File: src/rtl/vol_ramp_ctrl_pkg.sv
// Shared types and defaults for the volume ramp controller.
// The VOL_AUTOREPEAT_EN macro is consumed by vol_ramp_ctrl.sv, not here.
package vol_pkg;

  function automatic int unsigned lvl_w(input int unsigned n);
    return (n <= 2) ? 1 : $clog2(n);
  endfunction

  localparam logic [15:0] DEF_STEP_SIZE = 16'h0800;
  localparam logic [15:0] DEF_RAMP_INC  = 16'h0100;

  typedef enum logic [1:0] {
    BTN_IDLE,
    BTN_HOLD,
    BTN_REPEAT
  } btn_state_e;

endpackage

File: src/rtl/vol_ramp_ctrl_if.sv
// Button inputs and volume outputs of vol_ramp_ctrl, bundled for the board/mixer side.
interface vol_ramp_ctrl_if #(
  parameter int unsigned NUM_STEPS = 10,
  parameter int unsigned GAIN_W    = 16
);
  localparam int unsigned LVL_W = vol_pkg::lvl_w(NUM_STEPS);

  logic              tick;
  logic              up;
  logic              down;
  logic              mute;
  logic [LVL_W-1:0]  level;
  logic [GAIN_W-1:0] gain;
  logic              muted;
  logic              ramping;

  modport master (output tick, up, down, mute, input level, gain, muted, ramping);
  modport slave  (input tick, up, down, mute, output level, gain, muted, ramping);
endinterface

File: src/rtl/vol_btn_repeat.sv
// Rising-edge event generator for one button, with an optional hold-to-repeat FSM
// (REPEAT_EN=1): first repeat after REPEAT_DLY ticks, then every REPEAT_PER ticks.
module vol_btn_repeat
  import vol_pkg::*;
#(
  parameter bit          REPEAT_EN  = 1'b0,
  parameter int unsigned REPEAT_DLY = 50,
  parameter int unsigned REPEAT_PER = 10
) (
  input  logic clk,
  input  logic rst,
  input  logic tick,
  input  logic btn,
  output logic evt
);
  logic btn_q;
  logic edge_evt;

  always_ff @(posedge clk) begin
    if (rst) btn_q <= 1'b0;
    else     btn_q <= btn;
  end

  assign edge_evt = btn & ~btn_q;

  generate
    if (REPEAT_EN) begin : g_rep
      localparam int unsigned CNT_MAX = (REPEAT_DLY > REPEAT_PER) ? REPEAT_DLY : REPEAT_PER;
      localparam int unsigned CNT_W   = $clog2(CNT_MAX + 1);

      btn_state_e       state, state_n;
      logic [CNT_W-1:0] cnt, cnt_n;
      logic             rep_evt;

      always_ff @(posedge clk) begin
        if (rst) begin
          state <= BTN_IDLE;
          cnt   <= '0;
        end else begin
          state <= state_n;
          cnt   <= cnt_n;
        end
      end

      always_comb begin
        state_n = state;
        cnt_n   = cnt;
        rep_evt = 1'b0;
        if (!btn) begin
          state_n = BTN_IDLE;
          cnt_n   = '0;
        end else begin
          case (state)
            BTN_IDLE: if (edge_evt) begin
              state_n = BTN_HOLD;
              cnt_n   = '0;
            end
            BTN_HOLD: if (tick) begin
              if (cnt == CNT_W'(REPEAT_DLY - 1)) begin
                rep_evt = 1'b1;
                state_n = BTN_REPEAT;
                cnt_n   = '0;
              end else begin
                cnt_n = cnt + 1'b1;
              end
            end
            BTN_REPEAT: if (tick) begin
              if (cnt == CNT_W'(REPEAT_PER - 1)) begin
                rep_evt = 1'b1;
                cnt_n   = '0;
              end else begin
                cnt_n = cnt + 1'b1;
              end
            end
            default: state_n = BTN_IDLE;
          endcase
        end
      end

      assign evt = edge_evt | rep_evt;
    end else begin : g_edge
      logic unused_tick;
      assign unused_tick = tick;
      assign evt         = edge_evt;
    end
  endgenerate

endmodule

File: src/rtl/vol_ramp_ctrl.sv
// Volume level/mute registers with a tick-paced, click-free gain ramp.
// Define VOL_AUTOREPEAT_EN to enable hold-to-repeat on the up/down buttons.
module vol_ramp_ctrl
  import vol_pkg::*;
#(
  parameter int unsigned       NUM_STEPS  = 10,
  parameter int unsigned       GAIN_W     = 16,
  parameter logic [GAIN_W-1:0] STEP_SIZE  = DEF_STEP_SIZE,
  parameter int unsigned       RESET_LVL  = 1,
  parameter logic [GAIN_W-1:0] RAMP_INC   = DEF_RAMP_INC,
  parameter int unsigned       REPEAT_DLY = 50,
  parameter int unsigned       REPEAT_PER = 10
) (
  input logic          clk,
  input logic          rst,
  vol_ramp_ctrl_if.slave bus
);
  localparam int unsigned      LVL_W   = lvl_w(NUM_STEPS);
  localparam logic [LVL_W-1:0] LVL_MAX = LVL_W'(NUM_STEPS - 1);
`ifdef VOL_AUTOREPEAT_EN
  localparam bit AUTOREP = 1'b1;
`else
  localparam bit AUTOREP = 1'b0;
`endif

  logic              up_evt, down_evt, mute_evt, step_evt;
  logic [LVL_W-1:0]  level;
  logic              muted;
  logic [GAIN_W-1:0] gain, gain_n, target;

  vol_btn_repeat #(.REPEAT_EN(AUTOREP), .REPEAT_DLY(REPEAT_DLY), .REPEAT_PER(REPEAT_PER))
    u_up   (.clk(clk), .rst(rst), .tick(bus.tick), .btn(bus.up),   .evt(up_evt));
  vol_btn_repeat #(.REPEAT_EN(AUTOREP), .REPEAT_DLY(REPEAT_DLY), .REPEAT_PER(REPEAT_PER))
    u_down (.clk(clk), .rst(rst), .tick(bus.tick), .btn(bus.down), .evt(down_evt));
  vol_btn_repeat #(.REPEAT_EN(1'b0), .REPEAT_DLY(REPEAT_DLY), .REPEAT_PER(REPEAT_PER))
    u_mute (.clk(clk), .rst(rst), .tick(bus.tick), .btn(bus.mute), .evt(mute_evt));

  // Simultaneous up and down cancel; a lone step also unmutes.
  assign step_evt = up_evt ^ down_evt;
  assign target   = muted ? '0 : GAIN_W'(level) * STEP_SIZE;

  always_comb begin
    gain_n = gain;
    if (bus.tick) begin
      if (gain < target)
        gain_n = ((target - gain) > RAMP_INC) ? gain + RAMP_INC : target;
      else if (gain > target)
        gain_n = ((gain - target) > RAMP_INC) ? gain - RAMP_INC : target;
    end
  end

  always_ff @(posedge clk) begin
    if (rst) begin
      level <= LVL_W'(RESET_LVL);
      muted <= 1'b0;
      gain  <= GAIN_W'(RESET_LVL) * STEP_SIZE;
    end else begin
      gain <= gain_n;
      if (step_evt && muted) muted <= 1'b0;
      else if (mute_evt)     muted <= ~muted;
      if (step_evt) begin
        if (up_evt && level != LVL_MAX)   level <= level + 1'b1;
        if (down_evt && level != '0)      level <= level - 1'b1;
      end
    end
  end

  assign bus.level   = level;
  assign bus.gain    = gain;
  assign bus.muted   = muted;
  assign bus.ramping = (gain != target);

endmodule

File: src/flat_wrapper.sv
// flat-port wrapper written by rule: the top's interface ports become plain ports
module vol_ramp_ctrl_flat import vol_pkg::*;
#(
  parameter int unsigned       NUM_STEPS  = 10,
  parameter int unsigned       GAIN_W     = 16,
  parameter logic [GAIN_W-1:0] STEP_SIZE  = DEF_STEP_SIZE,
  parameter int unsigned       RESET_LVL  = 1,
  parameter logic [GAIN_W-1:0] RAMP_INC   = DEF_RAMP_INC,
  parameter int unsigned       REPEAT_DLY = 50,
  parameter int unsigned       REPEAT_PER = 10
)
  (clk, rst, bus_tick, bus_up, bus_down, bus_mute, bus_level, bus_gain, bus_muted, bus_ramping);
  vol_ramp_ctrl_if #(.NUM_STEPS(NUM_STEPS), .GAIN_W(GAIN_W)) bus_i ();
  input logic clk;
  input logic rst;
  input wire logic [$bits(bus_i.tick)-1:0] bus_tick;
  input wire logic [$bits(bus_i.up)-1:0] bus_up;
  input wire logic [$bits(bus_i.down)-1:0] bus_down;
  input wire logic [$bits(bus_i.mute)-1:0] bus_mute;
  output wire logic [$bits(bus_i.level)-1:0] bus_level;
  output wire logic [$bits(bus_i.gain)-1:0] bus_gain;
  output wire logic [$bits(bus_i.muted)-1:0] bus_muted;
  output wire logic [$bits(bus_i.ramping)-1:0] bus_ramping;
  assign bus_i.tick = bus_tick;
  assign bus_i.up = bus_up;
  assign bus_i.down = bus_down;
  assign bus_i.mute = bus_mute;
  assign bus_level = bus_i.level;
  assign bus_gain = bus_i.gain;
  assign bus_muted = bus_i.muted;
  assign bus_ramping = bus_i.ramping;
  vol_ramp_ctrl #(.NUM_STEPS(NUM_STEPS), .GAIN_W(GAIN_W), .STEP_SIZE(STEP_SIZE), .RESET_LVL(RESET_LVL), .RAMP_INC(RAMP_INC), .REPEAT_DLY(REPEAT_DLY), .REPEAT_PER(REPEAT_PER)) u_core (.clk(clk), .rst(rst), .bus(bus_i));
endmodule
File: config.mk
export PLATFORM = asap7
export DESIGN_NAME = vol_ramp_ctrl_flat
export DESIGN_NICKNAME = d
export VERILOG_FILES = /design/src/rtl/vol_ramp_ctrl_pkg.sv /design/src/rtl/vol_ramp_ctrl_if.sv /design/src/rtl/vol_btn_repeat.sv /design/src/rtl/vol_ramp_ctrl.sv /design/src/flat_wrapper.sv
export SDC_FILE = /design/constraint.sdc
export NUM_CORES = 1
export LEC_CHECK = 0
export ABC_AREA = 1
export CELL_PAD_IN_SITES_DETAIL_PLACEMENT = 1
export CELL_PAD_IN_SITES_GLOBAL_PLACEMENT = 2
export CORE_ASPECT_RATIO = 1.75
export CORE_MARGIN = 3
export CORE_UTILIZATION = 40
export CORNER = BC
export DETAILED_ROUTE_END_ITERATION = 8
export DONT_BUFFER_PORTS = 1
export PLACE_DENSITY_LB_ADDON = 0.1
export SYNTH_ARGS = -nofsm -noshare
export SYNTH_HDL_FRONTEND = slang
export SYNTH_SLANG_ARGS = --single-unit
File: constraint.sdc
# times in ps, capacitances in fF
create_clock -name clk -period 266 [get_ports clk]
set_input_delay 26.6 -clock clk [delete_from_list [all_inputs] [get_ports clk]]
set_output_delay 26.6 -clock clk [all_outputs]
set_load 2 [all_outputs]
### Word level (Yosys, flattened, before mapping)

Cells that the tools add are included.

| storage, ports and cells | value |
|---|---|
| register bits after elaboration | 24 |
| input bits | 6 |
| output and inout bits | 22 |

| cells by class | value |
|---|---|
| $add $sub $neg | 6 |
| order comparisons | 4 |
| equal/unequal tests | 2 |
| mux-type cells | 7 |
| bitwise operators | 8 |
| reductions and logical operators | 9 |

Operators by type and width:

| cell | count |
|---|---|
| 16-bit two-way mux | 4 |
| 16-bit by 9-bit > comparator with 1-bit output, second input constant | 2 |
| 16-bit subtractor | 2 |
| 16-bit by 9-bit adder with 16-bit output, second input constant | 1 |
| 16-bit > comparator | 1 |
| 16-bit < comparator | 1 |
| 16-bit inequality test | 1 |
| 16-bit by 9-bit subtractor with 16-bit output, second input constant | 1 |
| 15-bit two-way mux | 1 |
| 4-bit two-way mux | 2 |
| 4-bit by 1-bit adder with 4-bit output, second input constant | 1 |
| 4-bit inequality test, second input constant | 1 |
| 1-bit inverter | 4 |
| 2-bit AND reduction | 2 |
| 2-bit nonzero test | 2 |
| 4-bit nonzero test | 1 |
| 4-bit by 1-bit subtractor with 4-bit output, second input constant | 1 |
| 1-bit AND | 3 |
| 1-bit logical AND | 3 |
| 2-bit OR reduction | 1 |
| 1-bit XOR | 1 |

### Depth between registers and ports, before layout

Gate-level depths: netlist of the first run.

| logic depth | value |
|---|---|
| depth after elaboration | 6 |
| depth in mapped cells | 11 |

### Modules after synthesis

Synthesis of the first run repeated with hierarchy kept, for this count alone.

| unflattened totals | value |
|---|---|
| cell total of the unflattened synthesis | 220 |
| area total of the unflattened synthesis | 26.215 um2 |

By module, submodules not included:

| module | instances | cells each | area each (um2) |
|---|---|---|---|
| vol_ramp_ctrl | 1 | 208 | 24.290 |
| vol_btn_repeat | 3 | 4 | 0.642 |

### Worst setup path after synthesis of the first run

No wires, ideal clock.

| path | value |
|---|---|
| kind | register to register |
| start | register u_core.gain[14], in the netlist u_core.bus.gain[14] |
| end | register u_core.gain[8], in the netlist u_core.bus.gain[8] |
| library setup time | 15.3 ps |
| data arrival time | 186.6 ps |
| data required time | 250.7 ps |
| slack | 64.1 ps |
| stages on the path, launching flop included | 10 |
| buffers on the path | 1 |
| period minus slack after synthesis | 201.9 ps |
| cell sequence | DFFHQNx1 INVx2 OAI21x1 NAND2x1 NOR2x1 NAND2x1 OAI21x1 BUFx6f NAND2x1 AND3x2 |

| between the ends | value |
|---|---|
| word-level cells in the longest chain between the ends | 5 |
| elaborated cells between the ends (all ways) | 12 |
| classes of those cells | add/sub: 2; order compare: 4; mux: 4; reduce/logical: 2 |

RTL lines:

| item | line | source |
|---|---|---|
| start: declaration | vol_ramp_ctrl.sv:29 | `logic [GAIN_W-1:0] gain, gain_n, target;` |
| start signal: assignment | vol_ramp_ctrl.sv:56 | `gain <= GAIN_W'(RESET_LVL) * STEP_SIZE;` |
| start signal: assignment | vol_ramp_ctrl.sv:58 | `gain <= gain_n;` |
| 16-bit subtractor | vol_ramp_ctrl.sv:48 | `gain_n = ((gain - target) > RAMP_INC) ? gain - RAMP_INC : target;` |
| 16-bit by 9-bit > comparator with 1-bit output | vol_ramp_ctrl.sv:48 |  |
| 16-bit two-way mux | vol_ramp_ctrl.sv:48 |  |
| 16-bit two-way mux | vol_ramp_ctrl.sv:47 | `else if (gain > target)` |
| 16-bit two-way mux | vol_ramp_ctrl.sv:45 | `if (gain < target)` |

Parallel ways exist; a longest one is shown, timed or not. The select of a mux whose other input is x is not followed.
A chain may end at the register's enable or synchronous reset.

### Worst setup path after layout of the first run

| path | value |
|---|---|
| start | register u_core.muted, in the netlist u_core.bus.muted |
| end | register u_core.gain[12], in the netlist u_core.bus.gain[12] |

| between the ends | value |
|---|---|
| word-level cells in the longest chain between the ends | 6 |
| elaborated cells between the ends (all ways) | 13 |
| classes of those cells | add/sub: 2; order compare: 4; mux: 5; reduce/logical: 2 |

RTL lines:

| item | line | source |
|---|---|---|
| start: declaration | vol_ramp_ctrl.sv:28 | `logic muted;` |
| start signal: assignment | vol_ramp_ctrl.sv:60 | `else if (mute_evt) muted <= ~muted;` |
| 15-bit two-way mux * | vol_ramp_ctrl.sv:40 | `assign target = muted ? '0 : GAIN_W'(level) * STEP_SIZE;` |
| 16-bit subtractor | vol_ramp_ctrl.sv:48 |  |
| 16-bit by 9-bit > comparator with 1-bit output | vol_ramp_ctrl.sv:48 |  |
| 16-bit two-way mux | vol_ramp_ctrl.sv:48 |  |
| 16-bit two-way mux | vol_ramp_ctrl.sv:47 |  |
| 16-bit two-way mux | vol_ramp_ctrl.sv:45 |  |

Every way passes the cells marked *; elsewhere a longest branch is shown, timed or not. The select of a mux whose other input is x is not followed.

==> results of run 1 <==
## power by group through the flow
stage                     Sequential [mW]  Clock, mW  Combinational [mW]
after global routing                0.145     0.0613               0.414
after CTS                           0.144     0.0576               0.398
final                               0.143     0.0569               0.394
after global placement              0.147          0               0.394
after floorplan                     0.135          0               0.375
after detailed placement            0.147          0               0.396
## worst register-to-register path, stage delays in order (launching register included)
cell and delay, ps:
DFFHQNx1 50, BUFx3 26, NAND3x1 18, NAND2x1 13, NOR2x1 11, NAND2x1 10, OAI21x1 39, BUFx3 30
AOI21x1 8, AOI21x1 10
## cells by family (layout without fill, tap and decap cells)
logic type,after synthesis,count (layout),synth area share (%)
AOI/OAI and AO/OA,56,56,27.6
buffers and inverters,38,40,13.8
other,1,8,0.190
and+or+nand+nor,70,70,31.9
DFF,16,16,20.3
xor gates and xnor gates,9,9,6.27
## Yosys cell counts
cell type,n
NAND2x1,20
AOI21x1,19
OAI21x1,18
DFFHQNx1,16
NOR2x1,13
AND2x2,12
NAND3x1,11
AO21x1,10
INVx1,10
XOR2x2,9
BUFx2,8
INVx2,7
BUFx6f,5
NOR3x1,4
AND3x1,3
OA21x2,3
OAI22x1,3
OR2x2,3
BUFx4f,2
OA211x2,2
AND3x2,1
AOI211x1,1
BUFx12f,1
BUFx3,1
BUFx4,1
INVx3,1
INVx5,1
INVx8,1
NAND2x2,1
NOR2x2,1
OR3x1,1
TIELOx1,1
## cell type report
cell class              count  share of cell area, %
multi-input cells         135                   60.3
flip-flops and latches     16                   18.6
well taps                  72                   8.37
repair buffers             16                   5.29
inverters                  20                   4.65
tie cells                   8                   1.40
clock buffers               4                   1.34
## what timing repair did
action                    4_1_cts  5_1_grt
setup buffers                   0        0
hold endpoints to repair        9        1
hold buffers                    4        1
## sequential cells by signal, indices dropped and copies added, names as in the netlist
signal               count
u_core.u_down.btn_q      1
u_core.bus.level         4
u_core.bus.gain          8
u_core.u_up.btn_q        1
u_core.bus.muted         1
u_core.u_mute.btn_q      1
## routing by layer
layer,global-route usage (%),routed length (um),vias up
M7,0,0,-
M6,0,0,0
M5,1.60,34,0
M4,1.72,41,24
M3,8.94,332,42
M2,4.68,134,808
M1,-,-,622
## worst max-delay path by stage
stage                        startpoint                   to  slack [ps]  cells after the start
finish                 u_core.bus.muted  u_core.bus.gain[12]          42                      9
global route           u_core.bus.muted  u_core.bus.gain[12]          33                      9
CTS                    u_core.bus.muted  u_core.bus.gain[12]          42                      9
detailed placement     u_core.bus.muted  u_core.bus.gain[12]          42                      9
global placement       u_core.bus.muted  u_core.bus.gain[12]          47                      9
floorplan           u_core.bus.gain[14]   u_core.bus.gain[8]          64                      9
==> run_results.csv, run 1 <==
group,metric,value,unit
power_and_ir_drop,p_sw,298,uW
drt,via_per_inst,5.52,
drt,routed_wl,543,um
global_routing,grt_usage,3.55,%
setup_path,rrSetupSlack,42,ps
placement,port_buffers,0,
synth,syn-mean-instance-area,0.121,um2
power_and_ir_drop,power,595,uW
synth,netlist_area,23.0,um2
final_layout,antenna_cells,0,
timing,fin_crit,224,ps
synth,synth_top_area_share,20.3,%
synth,yosysWarnings,1,
setup_path,cp_slowest_cell,"DFFHQNx1",
synth,yosys-top-cells-area,"DFFHQNx1 20%, AOI21x1 9.6%, OAI21x1 9.1%, NAND3x1 7.7%, NAND2x1 7.6%",
final_layout,syn2layout_area_growth,9.00,%
die,core_area,55.1,um2
power_and_ir_drop,combPwrFrac,66.3,%
drt,route.vias.total,1496,
die,row_count,36,
timing,setup_slack,41.5,ps
setup_path,cp-start-kind,"flop",
die,start_util,41.7,%
drt,antenna_left,0,
clock_tree,clockBufferDepth,2,
die,die_area,188,um2
final_layout,final_cell_mix,"20 x NAND2x1, 19 x AOI21x1, 18 x OAI21x1, 16 x DFFHQNx1, 13 x NOR2x1",
timing,rsz0062_at_grt,"no",
placement,dp_slack,42.2,ps
timing,hold-worst-slack,2.42,ps
clock_tree,cts_root_buf,"BUFx2",
setup_path,critPathKind,"reg2reg",
clock_tree,clkLatencyLatePin,34,ps
final_layout,fill_cells,383,
final_layout,multi_input_area,15.1,um2
die,io_pins,28,
final_layout,drive_above_1_share,31.2,%
worst_hold_path,min-delay-start,"bus_mute",
power_and_ir_drop,p_leak,14.7,nW
clock_tree,cts_inserted_buffers,3,
worst_hold_path,hold_depth,2,
timing,fin_skew,3.00,ps
final_layout,final_core_util,45.5,%
drt,drtIter0Drc,8,
worst_hold_path,hold_class,"in2reg",
final_layout,nNetsFinal,206,
clock_tree,clk_pin_slew,24,ps
synth,ys_types,32,
final_layout,regArea,4.67,um2
drt,dr.pass1.iters,2,
power_and_ir_drop,powerDensity,23700,nW/um2
power_and_ir_drop,intPower,297,uW
clock_tree,cts_tree,"built",
setup_path,rr_worst_depth,9,
setup_path,r2r_start,"u_core.bus.muted",
global_routing,grt_pass1_vias,1593,
synth,synth_seq_cells,16,
die,die_h,16.0,um
drt,drc,0,
synth,yosys.area.top_type,"DFFHQNx1",
setup_path,arrival,250,ps
power_and_ir_drop,power.share.clock,9.6,%
placement,place_area,24.4,um2
placement,place_congestion,0.525,
power_and_ir_drop,pwr-share-seq,24.1,%
final_layout,final_common_cell,"NAND2x1",
clock_tree,clkSinkCount,16,
status,status,"complete, no violations",
setup_path,r2r_end,"u_core.bus.gain[12]",
setup_path,crit_required,292,ps
die,die_x,11.7,um
timing,hold_viol_final,0,
timing,tns,0,ps
setup_path,crit_chain,"BUFx3 -> NAND3x1 -> NAND2x1 -> NOR2x1 -> NAND2x1 -> OAI21x1 -> BUFx3 -> AOI21x1 -> AOI21x1",
clock_tree,cts_resized,0,
global_routing,grt_pass1_wl,827,um
drt,wl_per_cell,2.00,um
timing,drv_slew,0,
final_layout,final_cells,271,
setup_path,end_kind,"flop",
placement,dp_hpwl,480,um
setup_path,crit_buf_inv,2,
setup_path,path_max_fanout,13,
synth,synthCells,190,
timing,slew_headroom,73.8,%
setup_path,cp_top_family,"compound AO/OA/AOI/OAI gates",
clock_tree,htree_levels,1,
synth,ys_seq_area_share,20.3,%
timing,tightest_slew,83.7,ps
power_and_ir_drop,switching_share,50.1,%
timing,period_share,84.4,%
setup_path,max_stage_delay,50,ps
final_layout,design_area,25.1,um2
job,drv_cap,0,
global_routing,grt_overflow,0,
worst_hold_path,hold_end,"u_core.u_mute.btn_q",
placement,dp.cells,262,
timing,setup_viol,0,
power_and_ir_drop,vdd_drop_max,0.00771,V
timing,fmax,4.45,GHz
global_routing,grt_max_degree,14,
Power figures use the tool's default switching activity.
==> inputs of run 2 (changes only) <==
==> constraint.sdc (replaced) <==
# times in ps, capacitances in fF
create_clock -name clk -period 220 [get_ports clk]
set_input_delay 22 -clock clk [delete_from_list [all_inputs] [get_ports clk]]
set_output_delay 22 -clock clk [all_outputs]
set_load 2 [all_outputs]
==> run 2 against run 1 <==
Setup slack worse by 28 ps. Register-to-register slack worse by 28 ps. Count of clock-buffer cells in the layout stayed put. Global-route usage is 0.14 points higher. Via count is 3.2% higher. Die area stayed put. Critical path depth stayed put. Sequential power is 21% higher. Critical path type unchanged.
==> run_results.csv, run 2 (synthesized netlist as in run 1, its figures left out) <==
group,metric,value,unit
status,status,"complete, no violations",
die,die_x,11.7,um
drt,drc,0,
clock_tree,clkLatencyLatePin,34,ps
placement,port_buffers,0,
die,start_util,41.7,%
setup_path,path_max_fanout,15,
final_layout,syn2layout_area_growth,13.2,%
clock_tree,cts_inserted_buffers,3,
final_layout,max_flop_register,"u_core.bus.gain",
setup_path,crit_required,245,ps
clock_tree,clockBufferDepth,2,
drt,routed_wl,556,um
timing,tns,0,ps
timing,tightest_slew,75.5,ps
global_routing,grt_pass1_vias,1679,
global_routing,grt_overflow,0,
final_layout,multi_input_area,15.1,um2
global_routing,grt_max_degree,16,
timing,setup_viol,0,
drt,route.vias.total,1544,
timing,fin_crit,207,ps
timing,fin_skew,2.35,ps
clock_tree,htree_levels,1,
power_and_ir_drop,p_leak,15.4,nW
placement,dp.cells,270,
job,drv_cap,0,
final_layout,final_cell_mix,"20 x NAND2x1, 19 x AOI21x1, 18 x OAI21x1, 18 x BUFx3, 16 x DFFHQNx1",
final_layout,final_common_cell,"NAND2x1",
global_routing,grt.busiest_layer,"M3",
clock_tree,cts_tree,"built",
global_routing,grt_usage,3.69,%
global_routing,grt_use_m3,9.43,%
drt,antenna_left,0,
die,die_area,188,um2
timing,rsz0062_at_grt,"no",
timing,drv_slew,0,
global_routing,grt_pass1_wl,872,um
final_layout,nNetsFinal,217,
final_layout,drive_above_1_share,34.8,%
drt,wl_per_cell,1.97,um
final_layout,antenna_cells,0,
placement,dp_slack,12.8,ps
worst_hold_path,hold_class,"in2reg",
clock_tree,clkSinkCount,16,
setup_path,arrival,232,ps
power_and_ir_drop,vdd_drop_max,0.00914,V
timing,fmax,4.83,GHz
die,io_pins,28,
drt,via_per_inst,5.48,
final_layout,design_area,26.1,um2
timing,setup_slack,13.2,ps
final_layout,largest_reg_flops,8,
placement,place_congestion,0.523,
placement,place_area,25.1,um2
final_layout,regArea,4.67,um2
setup_path,critPathKind,"reg2reg",
placement,dp_hpwl,487,um
setup_path,end_kind,"flop",
final_layout,reg.largest.list,"u_core.bus.gain x8, u_core.bus.level x4",
die,core_area,55.1,um2
clock_tree,clk_pin_slew,23,ps
drt,drtIter0Drc,5,
timing,slew_headroom,76.4,%
die,row_count,36,
clock_tree,cts_root_buf,"BUFx2",
setup_path,cp-start-kind,"flop",
timing,hold_viol_final,0,
drt,dr.pass1.iters,2,
timing,period_share,94.0,%
final_layout,fill_cells,417,
global_routing,grtUsagem2,4.85,%
power_and_ir_drop,powerDensity,28600,nW/um2
final_layout,final_cells,282,
global_routing,grtUsagem4,1.70,%
die,die_h,16.0,um
-- run 2: cell count changes in the layout (fill, tap and decap cells not counted), sizes merged --
cell,previous run,this run
BUF,20,31
-- run 2: layer usage --
layer,wire length (um),vias up
M7,0,-
M6,0,0
M5,32,0
M4,42,28
M3,341,46
M2,140,826
M1,-,644
-- run 2: worst max-delay path, stage by stage, from the launching register on --
cell and delay, ps:
DFFHQNx1 56, BUFx3 25, AND3x1 24, NOR2x1 13, NAND2x1 12, OAI21x1 9
BUFx6f 18, AOI21x1 15, OAI21x1 12, AOI21x1 10
-- run 2: stage by stage --
step,utilization [%],hold WS [ps],power [mW]
4_1_cts,47.3,1.53,0.752
3_5_place_dp,45.6,18.5,0.682
3_3_place_gp,45.6,18.3,0.677
6_report,47.3,1.95,0.744
5_1_grt,47.3,1.55,0.778
2_1_floorplan,-,24.2,0.616
-- run 2: cell type report --
cell class,instances,area share [%]
multi-input cells,135,58.1
repair buffers,27,8.84
tie cells,8,1.34
well taps,72,8.06
clock buffers,4,1.29
flip-flops and latches,16,17.9
inverters,20,4.48
-- run 2: worst paths after layout --
path                                           from             endpoint  slack, ps  depth (start not counted)
worst max-delay path               u_core.bus.muted  u_core.bus.gain[14]         13                          9
worst min-delay path                       bus_tick  u_core.bus.gain[11]          2                          3
worst max register to register     u_core.bus.muted  u_core.bus.gain[14]         13                          9
worst min register to register  u_core.bus.gain[10]  u_core.bus.gain[10]         52                          2
-- run 2: where the power goes --
| group | internal [mW] | leakage, nW | switching (mW) |
|---|---|---|---|
| combinational | 0.209 | 12.7 | 0.294 |
| clock | 0.0294 | 0.217 | 0.0399 |
| sequential | 0.142 | 2.53 | 0.0306 |
-- run 2: what timing repair did --
item / 4_1_cts / 5_1_grt
hold endpoints to repair: 9 / 0
setup buffers: 0 / 0
hold buffers: 8 / 0
gates resized for setup: 0 / 0
==> inputs of run 3 (changes only) <==
--- a/config.mk
+++ b/config.mk
@@ -9,7 +9,7 @@
 export CELL_PAD_IN_SITES_DETAIL_PLACEMENT = 1
 export CELL_PAD_IN_SITES_GLOBAL_PLACEMENT = 2
 export CORE_ASPECT_RATIO = 1.75
-export CORE_MARGIN = 3
+export CORE_MARGIN = 1.5
 export CORE_UTILIZATION = 40
 export CORNER = BC
 export DETAILED_ROUTE_END_ITERATION = 8
==> run 3 against run 2 <==
Clock skew barely moved. Setup slack improved by 1.1 ps. Fmax grew 0.54%. Cell count did not move. Count of clock-buffer cells in the layout did not move. Largest cell class unchanged.
==> run_results.csv, run 3 (synthesized netlist as in run 1, its figures left out) <==
group,metric,value,unit
power_and_ir_drop,pwr-share-seq,23.1,%
clock_tree,clkSinkCount,16,
final_layout,multi_input_area,15.1,um2
power_and_ir_drop,p_leak,15.4,nW
drt,dr.pass1.iters,3,
placement,dp.cells,270,
power_and_ir_drop,p_sw,364,uW
drt,wl_per_cell,1.79,um
timing,hold-worst-slack,3.04,ps
timing,fmax,4.86,GHz
final_layout,largest_reg_flops,8,
timing,setup_slack,14.3,ps
power_and_ir_drop,switching_share,48.9,%
power_and_ir_drop,intPower,380,uW
drt,drtIter0Drc,18,
power_and_ir_drop,powerDensity,28600,nW/um2
timing,setup_viol,0,
timing,drv_slew,0,
drt,antenna_left,0,
setup_path,arrival,231,ps
final_layout,nNetsFinal,217,
die,start_util,41.7,%
clock_tree,cts_root_buf,"BUFx2",
clock_tree,cts_tree,"built",
placement,port_buffers,0,
timing,fin_crit,206,ps
global_routing,grt_overflow,0,
clock_tree,post-cts-setup-buffer-count,0,
status,status,"complete, no violations",
final_layout,final_core_util,47.3,%
global_routing,grt_pass1_vias,1707,
timing,period_share,93.5,%
clock_tree,clkLatencyLatePin,33,ps
drt,via_per_inst,5.47,
die,die_x,8.73,um
clock_tree,clk_pin_slew,24,ps
die,io_pins,28,
timing,hold_viol_final,0,
die,row_count,36,
final_layout,max_flop_register,"u_core.bus.gain",
setup_path,cp-start-kind,"flop",
setup_path,critPathKind,"reg2reg",
die,core_area,55.1,um2
global_routing,grt_usage,5.60,%
power_and_ir_drop,power,745,uW
drt,routed_wl,504,um
worst_hold_path,hold_class,"in2reg",
clock_tree,clockBufferDepth,2,
timing,tns,0,ps
power_and_ir_drop,vdd_drop_max,0.00859,V
drt,route.vias.total,1542,
final_layout,final_common_cell,"NAND2x1",
final_layout,design_area,26.1,um2
placement,place_area,25.1,um2
timing,fin_skew,2.31,ps
drt,drc,0,
setup_path,crit_required,245,ps
final_layout,syn2layout_area_growth,13.2,%
placement,place_congestion,0.511,
final_layout,drive_above_1_share,34.8,%
timing,tightest_slew,75.2,ps
final_layout,final_cells,282,
final_layout,regArea,4.67,um2
global_routing,grt_pass1_wl,818,um
die,die_h,13.0,um
power_and_ir_drop,combPwrFrac,67.6,%
power_and_ir_drop,power.share.clock,9.3,%
timing,slew_headroom,76.5,%
timing,rsz0062_at_grt,"no",
setup_path,path_max_fanout,6,
placement,dp_slack,13.4,ps
final_layout,antenna_cells,0,
setup_path,end_kind,"flop",
clock_tree,htree_levels,1,
job,drv_cap,0,
setup_path,rrSetupSlack,14,ps
placement,dp_hpwl,441,um
final_layout,final_cell_mix,"20 x NAND2x1, 19 x AOI21x1, 18 x OAI21x1, 18 x BUFx3, 16 x DFFHQNx1",
global_routing,grt_max_degree,16,
clock_tree,cts_inserted_buffers,3,
die,die_area,114,um2
final_layout,fill_cells,396,
final_layout,reg.largest.list,"u_core.bus.gain x8, u_core.bus.level x4",
-- run 3: what timing repair did --
item,4_1_cts,5_1_grt
endpoints found under the hold margin,9,0
gates resized for setup,0,0
hold buffers,8,0
-- run 3: cell type report --
class / instances / area share, %
Clock buffer: 4 / 1.29
Inverter: 20 / 4.48
Multi-Input combinational cell: 135 / 58.1
Sequential cell: 16 / 17.9
Tap cell: 72 / 8.06
Tie cell: 8 / 1.34
Timing Repair Buffer: 27 / 8.84
-- run 3: worst max-delay path: stages (launching register included) --
cell	delay, ps
DFFHQNx1	55
BUFx3	24
AND3x1	24
NAND2x1	7
AND2x2	17
AOI21x1	25
BUFx3	24
OAI21x1	8
AOI21x1	9
-- run 3: worst paths after layout --
check,depth (start not counted),from,endpoint
min,3,bus_tick,u_core.bus.gain[11]
max reg2reg,8,u_core.bus.muted,u_core.bus.gain[14]
min reg2reg,2,u_core.bus.gain[10],u_core.bus.gain[10]
max,8,u_core.bus.muted,u_core.bus.gain[14]
-- run 3: routing by layer --
layer | part of all wire, % | wire [um] | track usage [%] | vias up
M7 | 0 | 0 | 0 | -
M6 | 0 | 0 | 0 | 0
M5 | 4.0 | 20 | 1.36 | 0
M4 | 4.8 | 24 | 1.67 | 20
M3 | 63 | 319 | 15.4 | 39
M2 | 28 | 139 | 7.92 | 839
M1 | - | - | - | 644
-- run 3: power groups by stage --
| stage | clock network, mW | logic (mW) | registers [mW] |
|---|---|---|---|
| 2_1_floorplan | 0 | 0.453 | 0.163 |
| 3_3_place_gp | 0 | 0.499 | 0.177 |
| 3_5_place_dp | 0 | 0.504 | 0.177 |
| 4_1_cts | 0.0711 | 0.509 | 0.172 |
| 5_1_grt | 0.0738 | 0.529 | 0.174 |
| 6_report | 0.0694 | 0.504 | 0.172 |
